--- config.mk ---
export PLATFORM = ihp-sg13g2
export DESIGN_NAME = uart_time_transmitter
export DESIGN_NICKNAME = d
export VERILOG_FILES = /design/src/rtl/uart_pkg.sv /design/src/rtl/uart_tx_byte.sv /design/src/rtl/uart_time_transmitter.sv
export SDC_FILE = /design/constraint.sdc
export NUM_CORES = 1
export LEC_CHECK = 0
export BUFFER_PORTS_ARGS = -buffer_cell sg13g2_buf_1
export CAP_MARGIN = 20
export CORE_UTILIZATION = 63
export CTS_CLUSTER_DIAMETER = 100
export DETAILED_ROUTE_END_ITERATION = 8
export PLACE_DENSITY = 0.86
export REMOVE_ABC_BUFFERS = 1
export SLEW_MARGIN = 30
export SYNTH_ARGS = -nofsm -noshare
export SYNTH_HDL_FRONTEND = slang
export SYNTH_SLANG_ARGS = --single-unit
--- constraint.sdc ---
create_clock -name clk -period 2 [get_ports clk]
set_input_delay 0.2 -clock clk [delete_from_list [all_inputs] [get_ports clk]]
set_output_delay 0.2 -clock clk [all_outputs]
set_load 0.005 [all_outputs]
--- src/rtl/uart_pkg.sv ---
// rtl/uart_pkg.sv - shared defaults, ASCII constants and state encoding for the time transmitter
package uart_pkg;

  localparam int CLK_FREQ_DEFAULT = 50_000_000;
  localparam int BAUD_DEFAULT     = 9600;

  localparam logic [7:0] ASCII_ZERO     = 8'h30;
  localparam logic [7:0] ASCII_COLON    = 8'h3A;
  localparam logic [7:0] ASCII_CR       = 8'h0D;
  localparam logic [7:0] ASCII_LF       = 8'h0A;
  localparam logic [7:0] ASCII_QUESTION = 8'h3F;

  typedef enum logic [2:0] {
    IDLE,
    START_BIT,
    DATA_BITS,
    STOP_BIT,
    DONE
  } state_t;

  function automatic logic [7:0] digit_to_ascii(input logic [3:0] d);
    return (d > 4'd9) ? ASCII_QUESTION : (ASCII_ZERO + {4'd0, d});
  endfunction

endpackage

--- src/rtl/uart_tx_byte.sv ---
// rtl/uart_tx_byte.sv - 8N1 byte serializer with baud counter and load/ready handshake
module uart_tx_byte
  import uart_pkg::*;
#(
  parameter int BAUD_DIV = 16
) (
  input  logic       clk_i,
  input  logic       rst_i,
  input  logic       load_i,
  input  logic [7:0] data_i,
  output logic       ready_o,
  output logic       txd_o
);

  localparam int                CNT_W    = (BAUD_DIV > 1) ? $clog2(BAUD_DIV) : 1;
  localparam logic [CNT_W-1:0]  CNT_LAST = CNT_W'(BAUD_DIV - 1);

  state_t           state_q;
  logic [CNT_W-1:0] cnt_q;
  logic [2:0]       bit_q;
  logic [7:0]       shift_q;
  logic             txd_q;
  logic             bit_end;

  assign bit_end = (cnt_q == CNT_LAST);
  // Ready on the last stop-bit cycle lets the next byte start with no idle gap.
  assign ready_o = (state_q == IDLE) || ((state_q == STOP_BIT) && bit_end);
  assign txd_o   = txd_q;

  always_ff @(posedge clk_i or posedge rst_i) begin
    if (rst_i) begin
      state_q <= IDLE;
      cnt_q   <= '0;
      bit_q   <= '0;
      shift_q <= '0;
      txd_q   <= 1'b1;
    end else if (ready_o) begin
      cnt_q <= '0;
      bit_q <= '0;
      if (load_i) begin
        state_q <= START_BIT;
        shift_q <= data_i;
        txd_q   <= 1'b0;
      end else begin
        state_q <= IDLE;
        txd_q   <= 1'b1;
      end
    end else if (!bit_end) begin
      cnt_q <= cnt_q + CNT_W'(1);
    end else begin
      cnt_q <= '0;
      case (state_q)
        START_BIT: begin
          state_q <= DATA_BITS;
          txd_q   <= shift_q[0];
          shift_q <= {1'b0, shift_q[7:1]};
        end
        DATA_BITS: begin
          if (bit_q == 3'd7) begin
            state_q <= STOP_BIT;
            txd_q   <= 1'b1;
          end else begin
            bit_q   <= bit_q + 3'd1;
            txd_q   <= shift_q[0];
            shift_q <= {1'b0, shift_q[7:1]};
          end
        end
        default: begin
          state_q <= IDLE;
          txd_q   <= 1'b1;
        end
      endcase
    end
  end

endmodule

--- src/rtl/uart_time_transmitter.sv ---
// rtl/uart_time_transmitter.sv - sends "MM:SS\r\n" as seven back-to-back 8N1 characters per start
module uart_time_transmitter
  import uart_pkg::*;
#(
  parameter int CLK_FREQ = CLK_FREQ_DEFAULT,
  parameter int BAUD     = BAUD_DEFAULT,
  parameter int BAUD_DIV = CLK_FREQ / BAUD
) (
  input  logic       clk,
  input  logic       reset,
  input  logic       start,
  input  logic [2:0] min2,
  input  logic [3:0] min1,
  input  logic [2:0] sec2,
  input  logic [3:0] sec1,
  output logic       TxD,
  output logic       busy,
  output logic       done
);

  // START_BIT here spans the whole character stream; per-bit phases live in uart_tx_byte.
  state_t     state_q;
  logic [2:0] char_idx_q;
  logic [2:0] min2_q, sec2_q;
  logic [3:0] min1_q, sec1_q;
  logic       busy_q, done_q;

  logic       accept;
  logic       tx_ready, tx_load;
  logic [7:0] tx_data, char_d;

  assign accept = (state_q == IDLE) && start;

  always_comb begin
    char_d = ASCII_LF;
    case (char_idx_q)
      3'd1:    char_d = digit_to_ascii(min1_q);
      3'd2:    char_d = ASCII_COLON;
      3'd3:    char_d = digit_to_ascii({1'b0, sec2_q});
      3'd4:    char_d = digit_to_ascii(sec1_q);
      3'd5:    char_d = ASCII_CR;
      default: char_d = ASCII_LF;
    endcase
  end

  // The first character is taken straight from the inputs so its start bit follows acceptance.
  assign tx_load = accept || ((state_q == START_BIT) && tx_ready && (char_idx_q != 3'd7));
  assign tx_data = accept ? digit_to_ascii({1'b0, min2}) : char_d;

  uart_tx_byte #(
    .BAUD_DIV(BAUD_DIV)
  ) u_tx (
    .clk_i  (clk),
    .rst_i  (reset),
    .load_i (tx_load),
    .data_i (tx_data),
    .ready_o(tx_ready),
    .txd_o  (TxD)
  );

  always_ff @(posedge clk or posedge reset) begin
    if (reset) begin
      state_q    <= IDLE;
      char_idx_q <= '0;
      min2_q     <= '0;
      min1_q     <= '0;
      sec2_q     <= '0;
      sec1_q     <= '0;
      busy_q     <= 1'b0;
      done_q     <= 1'b0;
    end else begin
      case (state_q)
        IDLE: begin
          if (start) begin
            state_q    <= START_BIT;
            busy_q     <= 1'b1;
            char_idx_q <= 3'd1;
            min2_q     <= min2;
            min1_q     <= min1;
            sec2_q     <= sec2;
            sec1_q     <= sec1;
          end
        end
        START_BIT: begin
          if (tx_ready) begin
            if (char_idx_q == 3'd7) begin
              state_q <= DONE;
              busy_q  <= 1'b0;
              done_q  <= 1'b1;
            end else begin
              char_idx_q <= char_idx_q + 3'd1;
            end
          end
        end
        default: begin
          state_q    <= IDLE;
          char_idx_q <= '0;
          busy_q     <= 1'b0;
          done_q     <= 1'b0;
        end
      endcase
    end
  end

  assign busy = busy_q;
  assign done = done_q;

endmodule

# ---- Word level (Yosys, flattened, before mapping)
# Index checks and enable logic that the tools add are counted.
dict set report totals {
  reg_bits 47
  output_inout_bits 3
  word_cells 100
}
dict set report op_classes {
  add_sub_neg 7
  order_cmp 2
  n_eq_ne 21
  muxes 39
  bitwise_logic 1
  reduce_logical 18
}
# cell n
set op_table {}
lappend op_table {{8-bit 2-to-1 mux} 5}
lappend op_table {{3-bit 2-to-1 mux} 12}
lappend op_table {{7-bit case mux with 5 select lines} 1}
lappend op_table {{13-bit 2-to-1 mux} 2}
lappend op_table {{3-bit case mux with 2 select lines} 3}
lappend op_table {{8-bit case mux with 2 select lines} 1}
lappend op_table {{6-bit by 3-bit adder with 7-bit output, first input constant} 2}
lappend op_table {{6-bit by 4-bit adder with 7-bit output, first input constant} 2}
lappend op_table {{7-bit 2-to-1 mux} 2}
lappend op_table {{13-bit by 1-bit adder with 13-bit output, second input constant} 1}
lappend op_table {{13-bit equality test, second input constant} 1}
lappend op_table {{3-bit by 2-bit equality test with 1-bit output, second input constant} 4}
lappend op_table {{3-bit equality test, second input constant} 4}
lappend op_table {{3-bit AND reduction} 4}
lappend op_table {{1-bit 2-to-1 mux} 10}
lappend op_table {{3-bit by 1-bit equality test with 1-bit output, second input constant} 3}
lappend op_table {{4-bit > comparator, second input constant} 2}
lappend op_table {{2-bit inequality test, second input constant} 4}
lappend op_table {{3-bit by 1-bit adder with 3-bit output, second input constant} 2}
lappend op_table {{3-bit logical NOT} 2}
lappend op_table {{3-bit inequality test, second input constant} 2}
lappend op_table {{1-bit case mux with 2 select lines} 3}
lappend op_table {{1-bit logical AND} 4}
lappend op_table {{2-bit by 1-bit inequality test with 1-bit output, second input constant} 2}
lappend op_table {{other kinds (7)} 10}

# ---- Logic depth before layout (Yosys ltp)
# Gate-level depths: netlist (run 1).
dict set report depth {
  depth_word 8
  depth_mapped 8
  depth_no_buf 6
}

# ---- By module
# From an unflattened synthesis (run 1), not the netlist that was laid out.
dict set report unflattened {
  cells_unflattened 305
  area_unflattened_um2 4751.3
}
# module n_inst cells_per_inst area_per_inst_um2
set by_module_without_submodules {}
lappend by_module_without_submodules {uart_tx_byte 1 205 3035.0}
lappend by_module_without_submodules {uart_time_transmitter 1 100 1716.3}

# ---- Worst setup path after synthesis (run 1)
# Ideal clock, no wire load.
dict set report synth_path {
  path_type {register -> register}
  from {register u_tx.cnt_q[9]}
  to {register u_tx.shift_q[0]}
  setup_time_ns 0.118
  arrival_ns 1.081
  required_ns 1.882
  path_slack_ns 0.801
  stages_incl_launch_ff 9
  path_buffers 2
  period_less_slack_ns 1.199
  cell_sequence {dfrbpq_1 > nor4_2 > nand4_1 > or2_1 > buf_4 > nor2_2 > a221oi_1 > buf_4 > mux2_1}
}
dict set report synth_via {
  elab_chain_len 8
  elab_cells_between_ends 12
  cone_classes {eq/ne (3); mux (1); reduce/logical (8)}
}
# element line_no
set synth_lines {}
lappend synth_lines {{start: declaration} uart_tx_byte.sv:19} ;# logic [CNT_W-1:0] cnt_q;
lappend synth_lines {{start signal: assignment} uart_tx_byte.sv:49} ;# cnt_q <= cnt_q + CNT_W'(1);
lappend synth_lines {{13-bit equality test *} uart_tx_byte.sv:25} ;# assign bit_end = (cnt_q == CNT_LAST);
lappend synth_lines {{1-bit logical AND} uart_tx_byte.sv:27} ;# assign ready_o = (state_q == IDLE) || ((state_q == STOP_BIT) && bit_end);
lappend synth_lines {{1-bit logical OR} uart_tx_byte.sv:27}
lappend synth_lines {{1-bit logical AND (2 in series)} uart_time_transmitter.sv:47} ;# assign tx_load = accept || ((state_q == START_BIT) && tx_ready && (char_idx_q != 3'd7));
lappend synth_lines {{1-bit logical OR} uart_time_transmitter.sv:47}
lappend synth_lines {{2-bit by 1-bit inequality test with 1-bit output (no source line)} --}
lappend synth_lines {{4-bit AND reduction (no source line)} --}
lappend synth_lines {{end signal: assignment} uart_tx_byte.sv:42} ;# shift_q <= data_i;
lappend synth_lines {{end signal: assignment} uart_tx_byte.sv:56} ;# shift_q <= {1'b0, shift_q[7:1]};
lappend synth_lines {{end signal: assignment} uart_tx_byte.sv:65} ;# shift_q <= {1'b0, shift_q[7:1]};
lappend synth_lines {{end: declaration} uart_tx_byte.sv:21} ;# logic [7:0] shift_q;
# Mark *: on every way between the ends. The rest lies on a longest branch, timed or not.
# A chain may end at the register's enable or synchronous reset.

# ---- Worst setup path in the final report (run 1)
dict set report layout_path {
  from {register char_idx_q[2]}
  to {register u_tx.shift_q[1]}
}
dict set report layout_via {
  elab_chain_len 5
  elab_cells_between_ends 14
  cone_classes {eq/ne (7); mux (4); reduce/logical (3)}
}
# element line_no
set layout_lines {}
lappend layout_lines {{start: declaration} uart_time_transmitter.sv:23} ;# logic [2:0] char_idx_q;
lappend layout_lines {{start signal: assignment} uart_time_transmitter.sv:91} ;# char_idx_q <= char_idx_q + 3'd1;
lappend layout_lines {{3-bit equality test, or another cell as far along} uart_time_transmitter.sv:36} ;# case (char_idx_q)
lappend layout_lines {{7-bit case mux with 5 select lines / 1-bit logical AND (equally long branches)} {uart_time_transmitter.sv:36, uart_time_transmitter.sv:47}}
lappend layout_lines {{8-bit 2-to-1 mux / 1-bit logical OR (equally long branches)} {uart_time_transmitter.sv:48, uart_time_transmitter.sv:47}}
lappend layout_lines {{8-bit 2-to-1 mux / 2-bit by 1-bit inequality test with 1-bit output (equally long branches)} --}
lappend layout_lines {{8-bit 2-to-1 mux / 4-bit AND reduction (equally long branches)} --}
# Several ways; a longest one is shown, not always the timed one. The select of a mux whose other input is x is not followed.

==> results.txt, run 1 <==
After technology mapping, the gate count stands at 217. The flow ran to the end, and the final reports show no timing, DRC or antenna violations. Counting the buffers created by CTS gives 9. The run gives 3880 sq um as the netlist area before placement.

In the final layout, flip-flops and latches occupy 2060 sq um. In this run, post-CTS hold repair placed 0 buffers. The post-placement setup slack was 0.464 ns; the proportion of synthesized chip area in sequential cells was 0.531. The die width works out to 113 um.

The number of antenna violations at the first check in global routing was 0. Counting I/O delays and the setup requirement, the final critical path takes 1.54 ns. The effective utilization at floorplan came out at 0.660.

The type of the worst setup path was reg2reg. The tools report the arrival time at the worst endpoint as 1.65 ns. Main combinational cell family by area after synthesis: simple AND/OR/NAND/NOR gates.

The first global-routing pass estimated 9060 um of wire. The max-slew violation count came out at 0. STA classifies the critical path endpoint as a register. Along the worst path, the maximum fanout reaches 8. The static power due to leakage is 127 nW. The count of routing violations after the opening detailed-route iteration came out at 67. For the maximum number of pins on one net before global-route repair, the log shows 9. The flow inserted 0 tap cells.

The die span in y came out at 113 um. The area share of and/or/nand/nor cells after synthesis is 0.189, and the antenna diode count is 0. The total of warnings raised by yosys is 1, and the total setup buffers inserted after CTS is 0. Net count of the finished layout: 271. The initialized floorplan defines 20 standard-cell rows.

In this run, distinct cell masters in the synthesized netlist total 27. The via count of the first global-routing pass came out at 1628. The tools report the required arrival time at the worst endpoint as 2.11 ns. Routability-driven placement finished with a final weighted congestion of 0.469. The maximum ir drop on the vdd rail was 5.79 mV; the routed via count divided by cell count was 5.97. The cell at the root of the clock tree is sg13g2_buf_4. Counting the fill cells in the layout gives 268. Post-synthesis register bit count: 42. The number of setup violations in the final report is 0.

TritonCTS built the clock tree. The placed instances occupy a cell area of 4040 sq um. The completed layout was analyzed and its total power is 0.00253 W.

The number of endpoints with negative hold slack in the final report was 0. Launching element type of the critical path: a register. The final worst-path cycle share was 0.771. The worst min-delay path class was in2reg. Across the run, the number of max-cap violations was 0.

Across all layers, the routed design uses 1539 vias. In the synthesized netlist the dominant register cell turns out to be sg13g2_dfrbpq_1. In the final routing, the length of wire on Metal2 measures 2800 um. The clock arrives with 0.00271 ns of skew. After clock tree synthesis, the clock-pin slew on the worst setup and hold paths is 0.04 ns. Setup repair after global routing left no endpoint under its margin. The routed design uses 2550 um of Metal3 wire.

During placement, the flow inserted port buffers numbering 19. Once the clock tree was built, the resizer swapped 0 gates to a different size. For this design the ratio of total power to cell area is 600 nW/um^2. The fraction of synthesized cell area in xor and xnor cells works out to 0.0599. The mux cell area share after synthesis is 0.103. The run gives 0.648 GHz as the achievable clock frequency.

Summed over all layers, the global routing overflow is 0. The compound-gate portion of the synthesized area is 0.0725, and the layout overhead on the synthesized area is 8.47%. At the pin with the least slew margin, the transition time is 0.495 ns. For the area of combinational cells with multiple inputs, the log shows 1650 sq um. The max-fanout violation count was 0; the fraction of the core area covered by cells at the end of the flow was 0.715.

The post-synthesis average cell area works out to 17.9 sq um. Counting every sink on the clock net gives 42. The worst path setup slack after routing is 0.458 ns, and the detailed-route wire length per cell is 20.9 um. The final layout contains routed wiring with a total length of 5400 um.

Summed over all nets, wire length on Metal4 after detailed routing comes to 49 um. The placeable core region is 5880 sq um, and the area of the die is 12900 sq um. The total routing resource utilization after global routing was 0.0642; the number of detailed-routing iterations run before antenna repair was 4. Clock latency on the worst-skew pair, taken at its later pin, is 0.23 ns. For the number of nets with antenna violations after detailed routing, the log shows 0. Ratio of cells with drive above 1 in the final layout: 0.0504.

In this run the deepest clock path goes through 2 buffers. The tightest slew margin relative to the limit is 0.803, and the final design instance area without fill is 4210 sq um. In the routed design, unresolved DRC markers number 0. In the final timing run, aggregate negative setup slack is 0 ns. The logs give 3 for the total number of H-tree levels and 4190 um for the post-DP HPWL. For this design the top-level I/O count stands at 20.
critical path: stages, from the launching register on:
cell	delay, ns
sg13g2_dfrbpq_1	0.26
sg13g2_nand3_1	0.15
sg13g2_nand2_1	0.07
sg13g2_a21oi_1	0.15
sg13g2_nand2b_1	0.12
sg13g2_a221oi_1	0.41
sg13g2_mux2_1	0.26
through the flow:
step | instances | hold slack, ns
after global placement | 243 | 0.277
after detailed placement | 243 | 0.290
after CTS | 258 | 0.120
after floorplan | 209 | 0.262
after global routing | 258 | 0.112
final | 258 | 0.132
flip-flops by register name, indices dropped and copies added (netlist names):
signal        flops
min1_q            4
state_q           1
char_idx_q        3
sec1_q            4
done              1
u_tx.bit_q        3
u_tx.shift_q      6
u_tx.state_q      2
u_tx.cnt_q       13
busy              1
u_tx.txd_o        1
sec2_q            3
per-layer routing:
metal / vias up / track usage / part of all wire
Metal1: 846 / - / -
Metal2: 678 / 0.149 / 0.52
Metal3: 15 / 0.111 / 0.47
Metal4: 0 / 0 / 0.0091
Metal5: - / 0 / 0
final cells by class:
| type | count | share of cell area |
|---|---|---|
| clock buffer | 9 | 0.0311 |
| clock inverter | 6 | 0.00777 |
| inverter | 17 | 0.0220 |
| sequential | 42 | 0.489 |
| multi-input combinational | 150 | 0.391 |
| timing repair buffer | 34 | 0.0587 |
Yosys cell counts, types with 4 or more instances:
master	instances	area, sq um
sg13g2_a221oi_1	4	58.1
sg13g2_nand2_1	13	94.3
sg13g2_inv_1	17	92.5
sg13g2_nand4_1	4	43.5
sg13g2_xor2_1	9	131
sg13g2_and2_1	5	45.4
sg13g2_nor3_1	8	72.6
sg13g2_nor2_1	26	189
sg13g2_dfrbpq_1	42	2060
sg13g2_mux2_1	21	381
sg13g2_o21ai_1	7	63.5
sg13g2_xnor2_1	7	102
sg13g2_nand2b_1	7	63.5
sg13g2_a21oi_1	14	127
sg13g2_buf_1	4	29.0
sg13g2_nand3_1	9	81.6
cells in the final DEF (no fill, tap or decap):
cell type | Yosys | layout
sg13g2_a21oi_1 | 14 | 14
sg13g2_a221oi_1 | 4 | 4
sg13g2_a22oi_1 | 3 | 3
sg13g2_and2_1 | 5 | 5
sg13g2_and3_1 | 2 | 2
sg13g2_buf_1 | 4 | 34
sg13g2_buf_4 | 3 | 9
sg13g2_dfrbpq_1 | 42 | 42
sg13g2_inv_1 | 17 | 23
sg13g2_mux2_1 | 21 | 21
sg13g2_mux2_2 | 1 | 1
sg13g2_nand2_1 | 13 | 13
sg13g2_nand2b_1 | 7 | 7
sg13g2_nand3_1 | 9 | 9
sg13g2_nand3b_1 | 1 | 1
sg13g2_nand4_1 | 4 | 4
sg13g2_nor2_1 | 26 | 26
sg13g2_nor2_2 | 1 | 1
sg13g2_nor2b_1 | 3 | 3
sg13g2_nor3_1 | 8 | 8
sg13g2_nor3_2 | 1 | 1
sg13g2_nor4_2 | 1 | 1
sg13g2_o21ai_1 | 7 | 7
sg13g2_or2_1 | 3 | 3
sg13g2_xnor2_1 | 7 | 7
sg13g2_xor2_1 | 9 | 9
cell families after synthesis:
logic type | count (synthesis)
buffers and inverters | 25
AO/OA/AOI/OAI | 28
multiplexers | 22
AND/OR/NAND/NOR | 84
XOR/XNOR | 16
flip-flops | 42
final timing paths:
check                             endpoint  slack [ns]  depth (start not counted)          start
min in group asynchronous    u_tx.bit_q[1]        0.39                          3          reset
setup / recovery           u_tx.shift_q[1]        0.46                          6  char_idx_q[2]
hold / removal                   sec2_q[0]        0.13                          3        sec2[0]
max in group asynchronous        min1_q[0]        1.30                          4          reset
setup reg to reg           u_tx.shift_q[1]        0.46                          6  char_idx_q[2]
hold reg to reg                       done        0.30                          2           done
report_power, final:
| group | switching, W | total (W) | internal (W) |
|---|---|---|---|
| registers | 0.000148 | 0.00164 | 0.00149 |
| logic | 0.000243 | 0.000531 | 0.000288 |
| clock network | 0.000182 | 0.000357 | 0.000174 |
No activity file was read; power rests on OpenSTA's default activity.
==> run 2, diff against run 1 <==
ABC_AREA = 1   (was unset)
CORE_UTILIZATION = 53   (was 63)
PLACE_DENSITY = 0.76   (was 0.86)
clock period = 1.32 ns   (was 2 ns; I/O delays follow)
==> run 2 against run 1 <==
  * Largest power group unchanged
  * Via count grew 17%
  * Combinational power shrank 94%
  * Area after synthesis grew 0.14%
  * Clock power grew 52%
  * Synthesized cell count grew 19%
  * Worst setup slack lost 0.39 ns
==> results.txt, run 2 <==
The run finished with clean final reports. The achievable clock frequency was 0.796 GHz (+23%); the logic depth of the worst register-to-register path was 11 (+5). The delay contributed by the slowest stage of the critical path came out at 0.20 ns (-0.21 ns). Max-fanout violation count: 0 (unchanged). The count of mapped cells out of synthesis was 259 (+19%).

The maximum root-to-sink buffer count was 2 (unchanged). The DRC violation count after routing was 0 (unchanged). Among all flip-flop cells after synthesis, the most frequent one is sg13g2_dfrbpq_1. The number of flip-flops under the largest register name is 13 (unchanged). For the area of the die, the log shows 14500 sq um (+13%).

For the Metal3 routed wirelength, the log shows 2650 um (+4.1%). The tools report the total of warnings raised by yosys as 1 (unchanged). The tools report the hold-fix buffer count after cts as 0 (unchanged). The register-to-register setup slack is 0.06 ns (-0.39 ns). The via count of the first global-routing pass is 1741 (+6.9%), and the number of sinks on the clock net is 42 (unchanged). Tightest slew margin relative to the limit: 0.908 (+0.106). The total net switching power was 0.000300 W (-48%); the number of setup violations in the final report was 0 (unchanged).

The first-pass GRT wire length is 10000 um (+10%), and the number of buffers inserted by port buffering is 19 (unchanged). Cell at the root of the clock tree: sg13g2_buf_4. The logs give 0.0636 (-0.000679) for the total routing resource utilization after global routing and 0.242 (+0.101) for the proportion of power drawn by the clock network. The post-synthesis average cell area is 15.0 sq um (-16%). The portion of total power attributed to sequential cells is 0.743 (+0.094). The netlist area before placement is 3880 sq um (+0.14%), and the post-synthesis register bit count is 42 (unchanged). Number of antenna violations at the first check in global routing: 0 (unchanged). The commonest cells after synthesis are sg13g2_dfrbpq_1 (42), sg13g2_inv_1 (39), sg13g2_nand2_1 (37).

The leftover overflow at the end of global routing was 0 (unchanged); the count of maximum capacitance violations was 0 (unchanged). The share of Yosys cell area claimed by the top area cell type was 0.530 (-0.000759); the post-DP HPWL was 4690 um (+12%). The required arrival time at the worst endpoint came out at 1.43 ns (-0.68 ns).

The tools report the antenna diode count as 0 (unchanged). The run gives 0.646 (-0.0693) as the fraction of the core area covered by cells at the end of the flow. For the count of routing violations after the opening detailed-route iteration, the log shows 62 (-7.5%). The final design instance area without fill was 4570 sq um (+8.5%); the maximum ir drop on the vdd rail was 3.25 mV (-44%). Number of core rows: 22 (+10%). The critical path is of the reg2reg type. The cell that appears most often on the critical path is sg13g2_nand2_2.

The number of vias in the routed layout is 1799 (+17%). The placed standard-cell area was 4160 sq um (+3.0%); the number of nets with antenna violations after detailed routing was 0 (unchanged). The worst register-to-register path ends at done. Critical path capture point type: a register. The library cells used most frequently in the layout, excluding fill and tap cells, are sg13g2_buf_1 (49), sg13g2_inv_1 (43), sg13g2_nand2_1 (34). The run gives 3350 um (+20%) as the sum of routed wire segments on Metal2. The power per cell area came out at 491 nW/um^2 (-18%). The tools report the maximum number of pins on one net before global-route repair as 9 (unchanged). The die width is 121 um (+6.3%).

The critical path's slowest cell was sg13g2_dfrbpq_2. Logic gate share of total power: 0.015 (-0.195). The critical path's top delay family is simple AND/OR/NAND/NOR gates. The ratio of cells with drive above 1 in the final layout came out at 0.153 (+0.103). The final worst-path cycle share is 0.951 (+0.180), and the max-slew violation count is 0 (unchanged).

The number of distinct library cells after synthesis was 25 (-7.4%); the effective utilization at floorplan was 0.550 (-0.110). The I/O pin count came out at 20 (unchanged). The number of buffer and inverter stages on the critical path came out at 2 (+2).

TritonCTS built the clock tree. The worst hold path begins at sec1[3]. The net count of the finished layout is 340 (+25%), and the switching fraction of total power is 0.134 (-0.0933).

The worst setup path is launched from a register. Cell taking the most area after synthesis: sg13g2_dfrbpq_1. The total number of H-tree levels is 3 (unchanged), and the clock-pin transition on the worst setup and hold timing paths is 0.05 ns (about the same). The detailed-route wire length per cell is 18.9 um (-9.6%).

The tools report the arrival time at the worst endpoint as 1.37 ns (-0.28 ns). The proportion of synthesized chip area in sequential cells was 0.530 (-0.000759). The path with the worst hold slack has its endpoint at sec1_q[3].

The final period demand of the worst path is 1.26 ns (-0.286 ns). Most frequent standard cell in the layout excluding fill and tap cells: sg13g2_buf_1. The run gives 9 (unchanged) as the number of clock buffers inserted by TritonCTS. The placeable core region is 7070 sq um (+20%), and the placer's final routability congestion estimate is 0.485 (+3.5%). The layout overhead on the synthesized area was 17.6%. The tools report the clock network latency to the later pin of the worst-skew pair as 0.23 ns (about the same).

For the static power due to leakage, the log shows 175 nW (+38%). The number of endpoints with negative hold slack in the final report is 0 (unchanged). The logs give 188 um (+280%) for the routed wire length on Metal4 and 0.00194 W (-0.43%) for the internal power.

Ranked by total cell area, the synthesized netlist is headed by sg13g2_dfrbpq_1 (53%), sg13g2_nand2_1 (6.9%), sg13g2_nor2_1 (6.4%). For the final clock skew, the log shows 0.00676 ns (+0.00405 ns). The transition at the pin with the smallest max-transition slack came out at 0.230 ns (-0.265 ns). Worst min-delay path class: in2reg. The signal on the critical path passes through inv_4 > nand2b_1 > nor2_1 > nand3_1 > o21ai_1 > nand2_2 > buf_8 > nand2_2 > nand2_2 > o21ai_1 > nand2_1.

Setup repair after global routing could not meet its margin everywhere. The largest registers in the layout are u_tx.cnt_q x13, u_tx.shift_q x6. The maximum fanout along the worst path is 8 (unchanged), and the worst hold path cell count is 3 (unchanged). The register with the most flip-flops was u_tx.cnt_q.

The routed via count divided by cell count works out to 5.50 (-7.8%). The worst register-to-register path begins at u_tx.cnt_q[8]. The run gives 4 (unchanged) as the number of detailed-routing iterations run before antenna repair. The run gives 6190 um (+15%) as the final wirelength. The dominant cell by count in the synthesized netlist is sg13g2_dfrbpq_1. The number of tap instances is 0 (unchanged), and the die span in y is 121 um (+6.3%).
[run 2: cell count changes in the layout (fill, tap and decap cells not counted), moves of 13 or more]
cell | previous run | this run
sg13g2_o21ai_1 | 7 | 23
sg13g2_buf_1 | 34 | 49
sg13g2_nand2_1 | 13 | 34
sg13g2_mux2_1 | 21 | 8
sg13g2_inv_1 | 23 | 43
[run 2: kinds of logic (layout without fill, tap and decap cells)]
kind of cell / Yosys count / in the layout / share of synthesized area
compound gates: 48 / 48 / 0.113
buf+inv: 46 / 114 / 0.0724
flops: 42 / 42 / 0.530
mux: 8 / 8 / 0.0374
simple gates: 115 / 115 / 0.247
[run 2: layout make-up]
cell class / instances / area, sq um
clock buffers: 9 / 131
clock inverters: 6 / 32.7
fillers: 380 / 2500
inverters: 41 / 241
multi-input cells: 171 / 1590
flip-flops and latches: 42 / 2070
repair buffers: 58 / 495
[run 2: power groups by stage]
stage                     Combinational, W  Sequential (W)  Clock [W]
after floorplan                  0.0000131         0.00169          0
after global placement           0.0000331         0.00168          0
after detailed placement         0.0000340         0.00168          0
after CTS                        0.0000344         0.00166   0.000558
after global routing             0.0000377         0.00166   0.000609
final                            0.0000337         0.00167   0.000542
[run 2: worst max path at each step]
stage | from | to | slack, ns | depth (start not counted)
finish | u_tx.cnt_q[8] | done | 0.06 | 11
global placement | u_tx.cnt_q[8] | u_tx.shift_q[5] | 0.10 | 10
global route | u_tx.cnt_q[12] | char_idx_q[0] | -0.05 | 9
detailed placement | u_tx.cnt_q[8] | u_tx.shift_q[4] | 0.02 | 10
CTS | u_tx.cnt_q[8] | u_tx.shift_q[4] | 0.003 | 10
floorplan | u_tx.cnt_q[0] | u_tx.state_q[0] | 0.006 | 10
[run 2: what timing repair did]
item	4_1_cts	5_1_grt
pin swaps	1	15
gates resized for setup	0	29
endpoints found under the setup margin	1	22
setup buffers	1	16
[run 2: worst register-to-register path: stages (launching register included)]
cell	delay, ns
sg13g2_dfrbpq_2	0.20
sg13g2_inv_4	0.03
sg13g2_nand2b_1	0.06
sg13g2_nor2_1	0.07
sg13g2_nand3_1	0.10
sg13g2_o21ai_1	0.19
sg13g2_nand2_2	0.15
sg13g2_buf_8	0.12
sg13g2_nand2_2	0.05
sg13g2_nand2_2	0.04
sg13g2_o21ai_1	0.08
sg13g2_nand2_1	0.05
[run 2: routing by layer]
metal / global-route usage / part of all wire / vias to the layer above
Metal3: 0.0961 / 0.43 / 32
Metal1: - / - / 1005
Metal5: 0 / 0 / -
Metal2: 0.166 / 0.54 / 762
Metal4: 0 / 0.030 / 0
[run 2: metrics by stage]
| stage | TNS [ns] | std cells | setup WS (ns) | total power [W] | hold WS (ns) |
|---|---|---|---|---|---|
| floorplan | 0 | 254 | 0.00644 | 0.00170 | 0.246 |
| global placement | 0 | 295 | 0.101 | 0.00172 | 0.271 |
| detailed placement | 0 | 295 | 0.0227 | 0.00172 | 0.280 |
| CTS | 0 | 311 | 0.00297 | 0.00226 | 0.0659 |
| global route | -0.278 | 327 | -0.0470 | 0.00231 | 0.0491 |
| finish | 0 | 327 | 0.0641 | 0.00224 | 0.0756 |
==> run 3, diff against run 2 <==
ABC_AREA = 0   (was 1)
==> run 3 against run 2 <==
  * Worst setup slack improved by 0.012 ns
  * Sequential power increased by 48%
  * Global-route usage decreased by 0.56 points
  * Power increased by 74%
  * Critical path type unchanged
==> results.txt, run 3 (same netlist as run 1, synthesis figures left out) <==
Setup repair after global routing left no endpoint under its margin. The number of flip-flops under the largest register name was 13 (unchanged). TritonCTS built the clock tree.

The delay contributed by the slowest stage of the critical path works out to 0.21 ns (about the same). The tools report the placeable core region as 7070 sq um (unchanged). The tools report the total power after layout as 0.00390 W (+74%).

On the critical path, the stage with the largest delay is an instance of sg13g2_dfrbpq_1. DRC violation count after routing: 0 (unchanged). The count of routing violations after the opening detailed-route iteration was 72 (+16%). The critical path in this run is classified as reg2reg. The library cell used most frequently in the layout, excluding fill and tap cells, is sg13g2_buf_1. Static power due to leakage: 190 nW (+8.3%). The logic depth of the worst register-to-register path was 6 (-5). The critical path goes through nor4_2 > nand4_1 > o21ai_1 > buf_2 > mux2_1 > mux2_1.

The number of core rows was 22 (unchanged). The clock network latency to the later pin of the worst-skew pair came out at 0.23 ns (about the same). In this run the clock root is driven by a sg13g2_buf_4. The transition at the pin with the smallest max-transition slack works out to 0.227 ns (-0.00339 ns). Register-to-register setup slack: 0.08 ns (about the same). The power per cell area was 895 nW/um^2 (+82%). The number of tap instances is 0 (unchanged). The tools report the antenna diode count as 0 (unchanged). The register with the most flip-flops is u_tx.cnt_q. Max-slew violation count: 0 (unchanged).

The effective utilization at floorplan is 0.549 (-0.000770). The run gives 1579 (-12%) as the number of vias in the routed layout. Final worst-path cycle share: 0.942 (-0.00911).

The number of detailed-routing iterations run before antenna repair is 4 (unchanged), and the worst hold path cell count is 3 (unchanged). The net count of the finished layout was 285 (-16%); the total number of H-tree levels was 3 (unchanged). The final period demand of the worst path works out to 1.24 ns (-0.0120 ns).

The worst hold path begins at sec2[2]. The max-fanout violation count came out at 0 (unchanged). Number of buffer and inverter stages on the critical path: 1 (-1). The worst register-to-register path ends at u_tx.shift_q[4].

STA classifies the critical path startpoint as a register. The placer's final routability congestion estimate was 0.459 (-5.5%). For hold timing, the worst endpoint is sec2_q[2]. The largest registers in the layout are u_tx.cnt_q x13, u_tx.shift_q x6. The detailed-route wire length per cell works out to 20.4 um (+7.8%).

The run gives 0.804 GHz (+0.97%) as the achievable clock frequency. The tools report the number of clock buffers inserted by TritonCTS as 9 (unchanged). Final design instance area without fill: 4350 sq um (-4.6%).

The number of antenna violations at the first check in global routing was 0 (unchanged). In the layout the commonest cells are sg13g2_buf_1 (41), sg13g2_dfrbpq_1 (38), sg13g2_nor2_1 (26). The placed standard-cell area is 4150 sq um (-0.31%). The die width was 121 um (about the same); the ratio of cells with drive above 1 in the final layout was 0.103 (-0.0500).

In this run the critical register-to-register path is launched from u_tx.cnt_q[7]. The die span in y is 121 um (about the same), and the number of buffers inserted by port buffering is 19 (unchanged). The clock-pin transition on the worst setup and hold timing paths works out to 0.04 ns (about the same).

The maximum number of pins on one net before global-route repair is 9 (unchanged). Arrival time at the worst endpoint: 1.35 ns (-0.02 ns). The first-pass GRT wire length is 9310 um (-7.0%).

Broken down by cell family, the worst path's largest delay share belongs to simple AND/OR/NAND/NOR gates. The final clock skew came out at 0.00575 ns (-0.00101 ns). For the final wirelength, the log shows 5550 um (-10%). For the count of maximum capacitance violations, the log shows 0 (unchanged).

The required arrival time at the worst endpoint is 1.43 ns (about the same). The maximum fanout along the worst path was 8 (unchanged). The number of sinks on the clock net is 42 (unchanged). For the post-DP HPWL, the log shows 4110 um (-12%). The routed via count divided by cell count is 5.81 (+5.5%).

The path class of the tightest hold or removal check is in2reg. The run gives 2 (unchanged) as the maximum root-to-sink buffer count. The I/O pin count came out at 20 (unchanged). The number of nets with antenna violations after detailed routing is 0 (unchanged). The run gives 0.0580 (-0.00560) as the total routing resource utilization after global routing. The leftover overflow at the end of global routing came out at 0 (unchanged). The area of the die was 14500 sq um (about the same).

For the via count of the first global-routing pass, the log shows 1670 (-4.1%). The worst setup path is captured at a register. The run gives 0 (unchanged) as the number of endpoints with negative hold slack in the final report.

The flow ran to the end, and the final reports show no timing, DRC or antenna violations. From synthesis to final layout, the design area changed by 12.3%. The number of setup violations in the final report was 0 (unchanged).

The tightest slew margin relative to the limit was 0.910 (+0.00135). The maximum ir drop on the vdd rail came out at 6.76 mV (+110%). The most repeated library cell on the critical path was sg13g2_mux2_1.
run 3: changes by cell type in the layout (fill, tap and decap cells not counted), moves of 5 or more:
cell             previous run  this run
sg13g2_dfrbpq_2             9         4
sg13g2_mux2_1               8        21
sg13g2_buf_1               49        41
sg13g2_nor2_1              32        26
sg13g2_o21ai_1             23         7
sg13g2_nand2_2              6         0
sg13g2_a21oi_1             20        14
sg13g2_nor3_1              13         7
sg13g2_dfrbpq_1            33        38
sg13g2_nand2_1             34        13
sg13g2_xnor2_1              0         7
sg13g2_inv_1               43        23
sg13g2_xor2_1               0         9
run 3: through the flow:
| stage | hold slack, ns | setup WS (ns) | TNS [ns] | std cells | util |
|---|---|---|---|---|---|
| 5_1_grt | 0.0365 | 0.00261 | 0 | 272 | 0.616 |
| 6_report | 0.0531 | 0.0761 | 0 | 272 | 0.616 |
| 2_1_floorplan | 0.228 | -0.320 | -3.86 | 209 | - |
| 4_1_cts | 0.0455 | 0.00683 | 0 | 270 | 0.610 |
| 3_5_place_dp | 0.291 | 0.0258 | 0 | 255 | 0.587 |
| 3_3_place_gp | 0.281 | 0.0608 | 0 | 255 | 0.587 |
run 3: power breakdown:
part | switching [W] | internal, W | total (W)
sequential | 0.000201 | 0.00227 | 0.00247
combinational | 0.000402 | 0.000470 | 0.000872
clock | 0.000291 | 0.000264 | 0.000555
total | 0.000893 | 0.00300 | 0.00390
run 3: cell type report:
type,count,area (sq um)
inverter,17,92.5
sequential,42,2060
multi-input combinational,150,1660
fill,363,2710
timing repair buffer,48,376
clock inverter,6,32.7
clock buffer,9,131
run 3: worst max-delay path by stage:
| stage | startpoint | to | slack, ns | cells past startpoint |
|---|---|---|---|---|
| 6_report | u_tx.cnt_q[7] | u_tx.shift_q[4] | 0.08 | 6 |
| 3_3_place_gp | u_tx.cnt_q[4] | u_tx.shift_q[1] | 0.06 | 6 |
| 3_5_place_dp | u_tx.cnt_q[7] | done | 0.03 | 7 |
| 4_1_cts | u_tx.cnt_q[7] | char_idx_q[0] | 0.007 | 7 |
| 5_1_grt | u_tx.cnt_q[7] | u_tx.shift_q[3] | 0.003 | 7 |
| 2_1_floorplan | u_tx.cnt_q[9] | char_idx_q[1] | -0.32 | 6 |
run 3: tightest hold or removal path: stages:
cell and delay (ns):
sg13g2_buf_1 0.05, sg13g2_nand2_1 0.03, sg13g2_o21ai_1 0.03
run 3: routing by layer:
metal	wire (um)	GRT usage	vias to the layer above
Metal5	0	0	-
Metal4	112	0	0
Metal3	2480	0.0910	20
Metal2	2960	0.147	682
Metal1	-	-	877
run 3: repair_timing:
action | in CTS | in global routing
setup buffers | 0 | 2
gates resized for setup | 0 | 12
endpoints found under the setup margin | 0 | 12
endpoints found under the hold margin | 0 | 0
hold buffers | 0 | 0
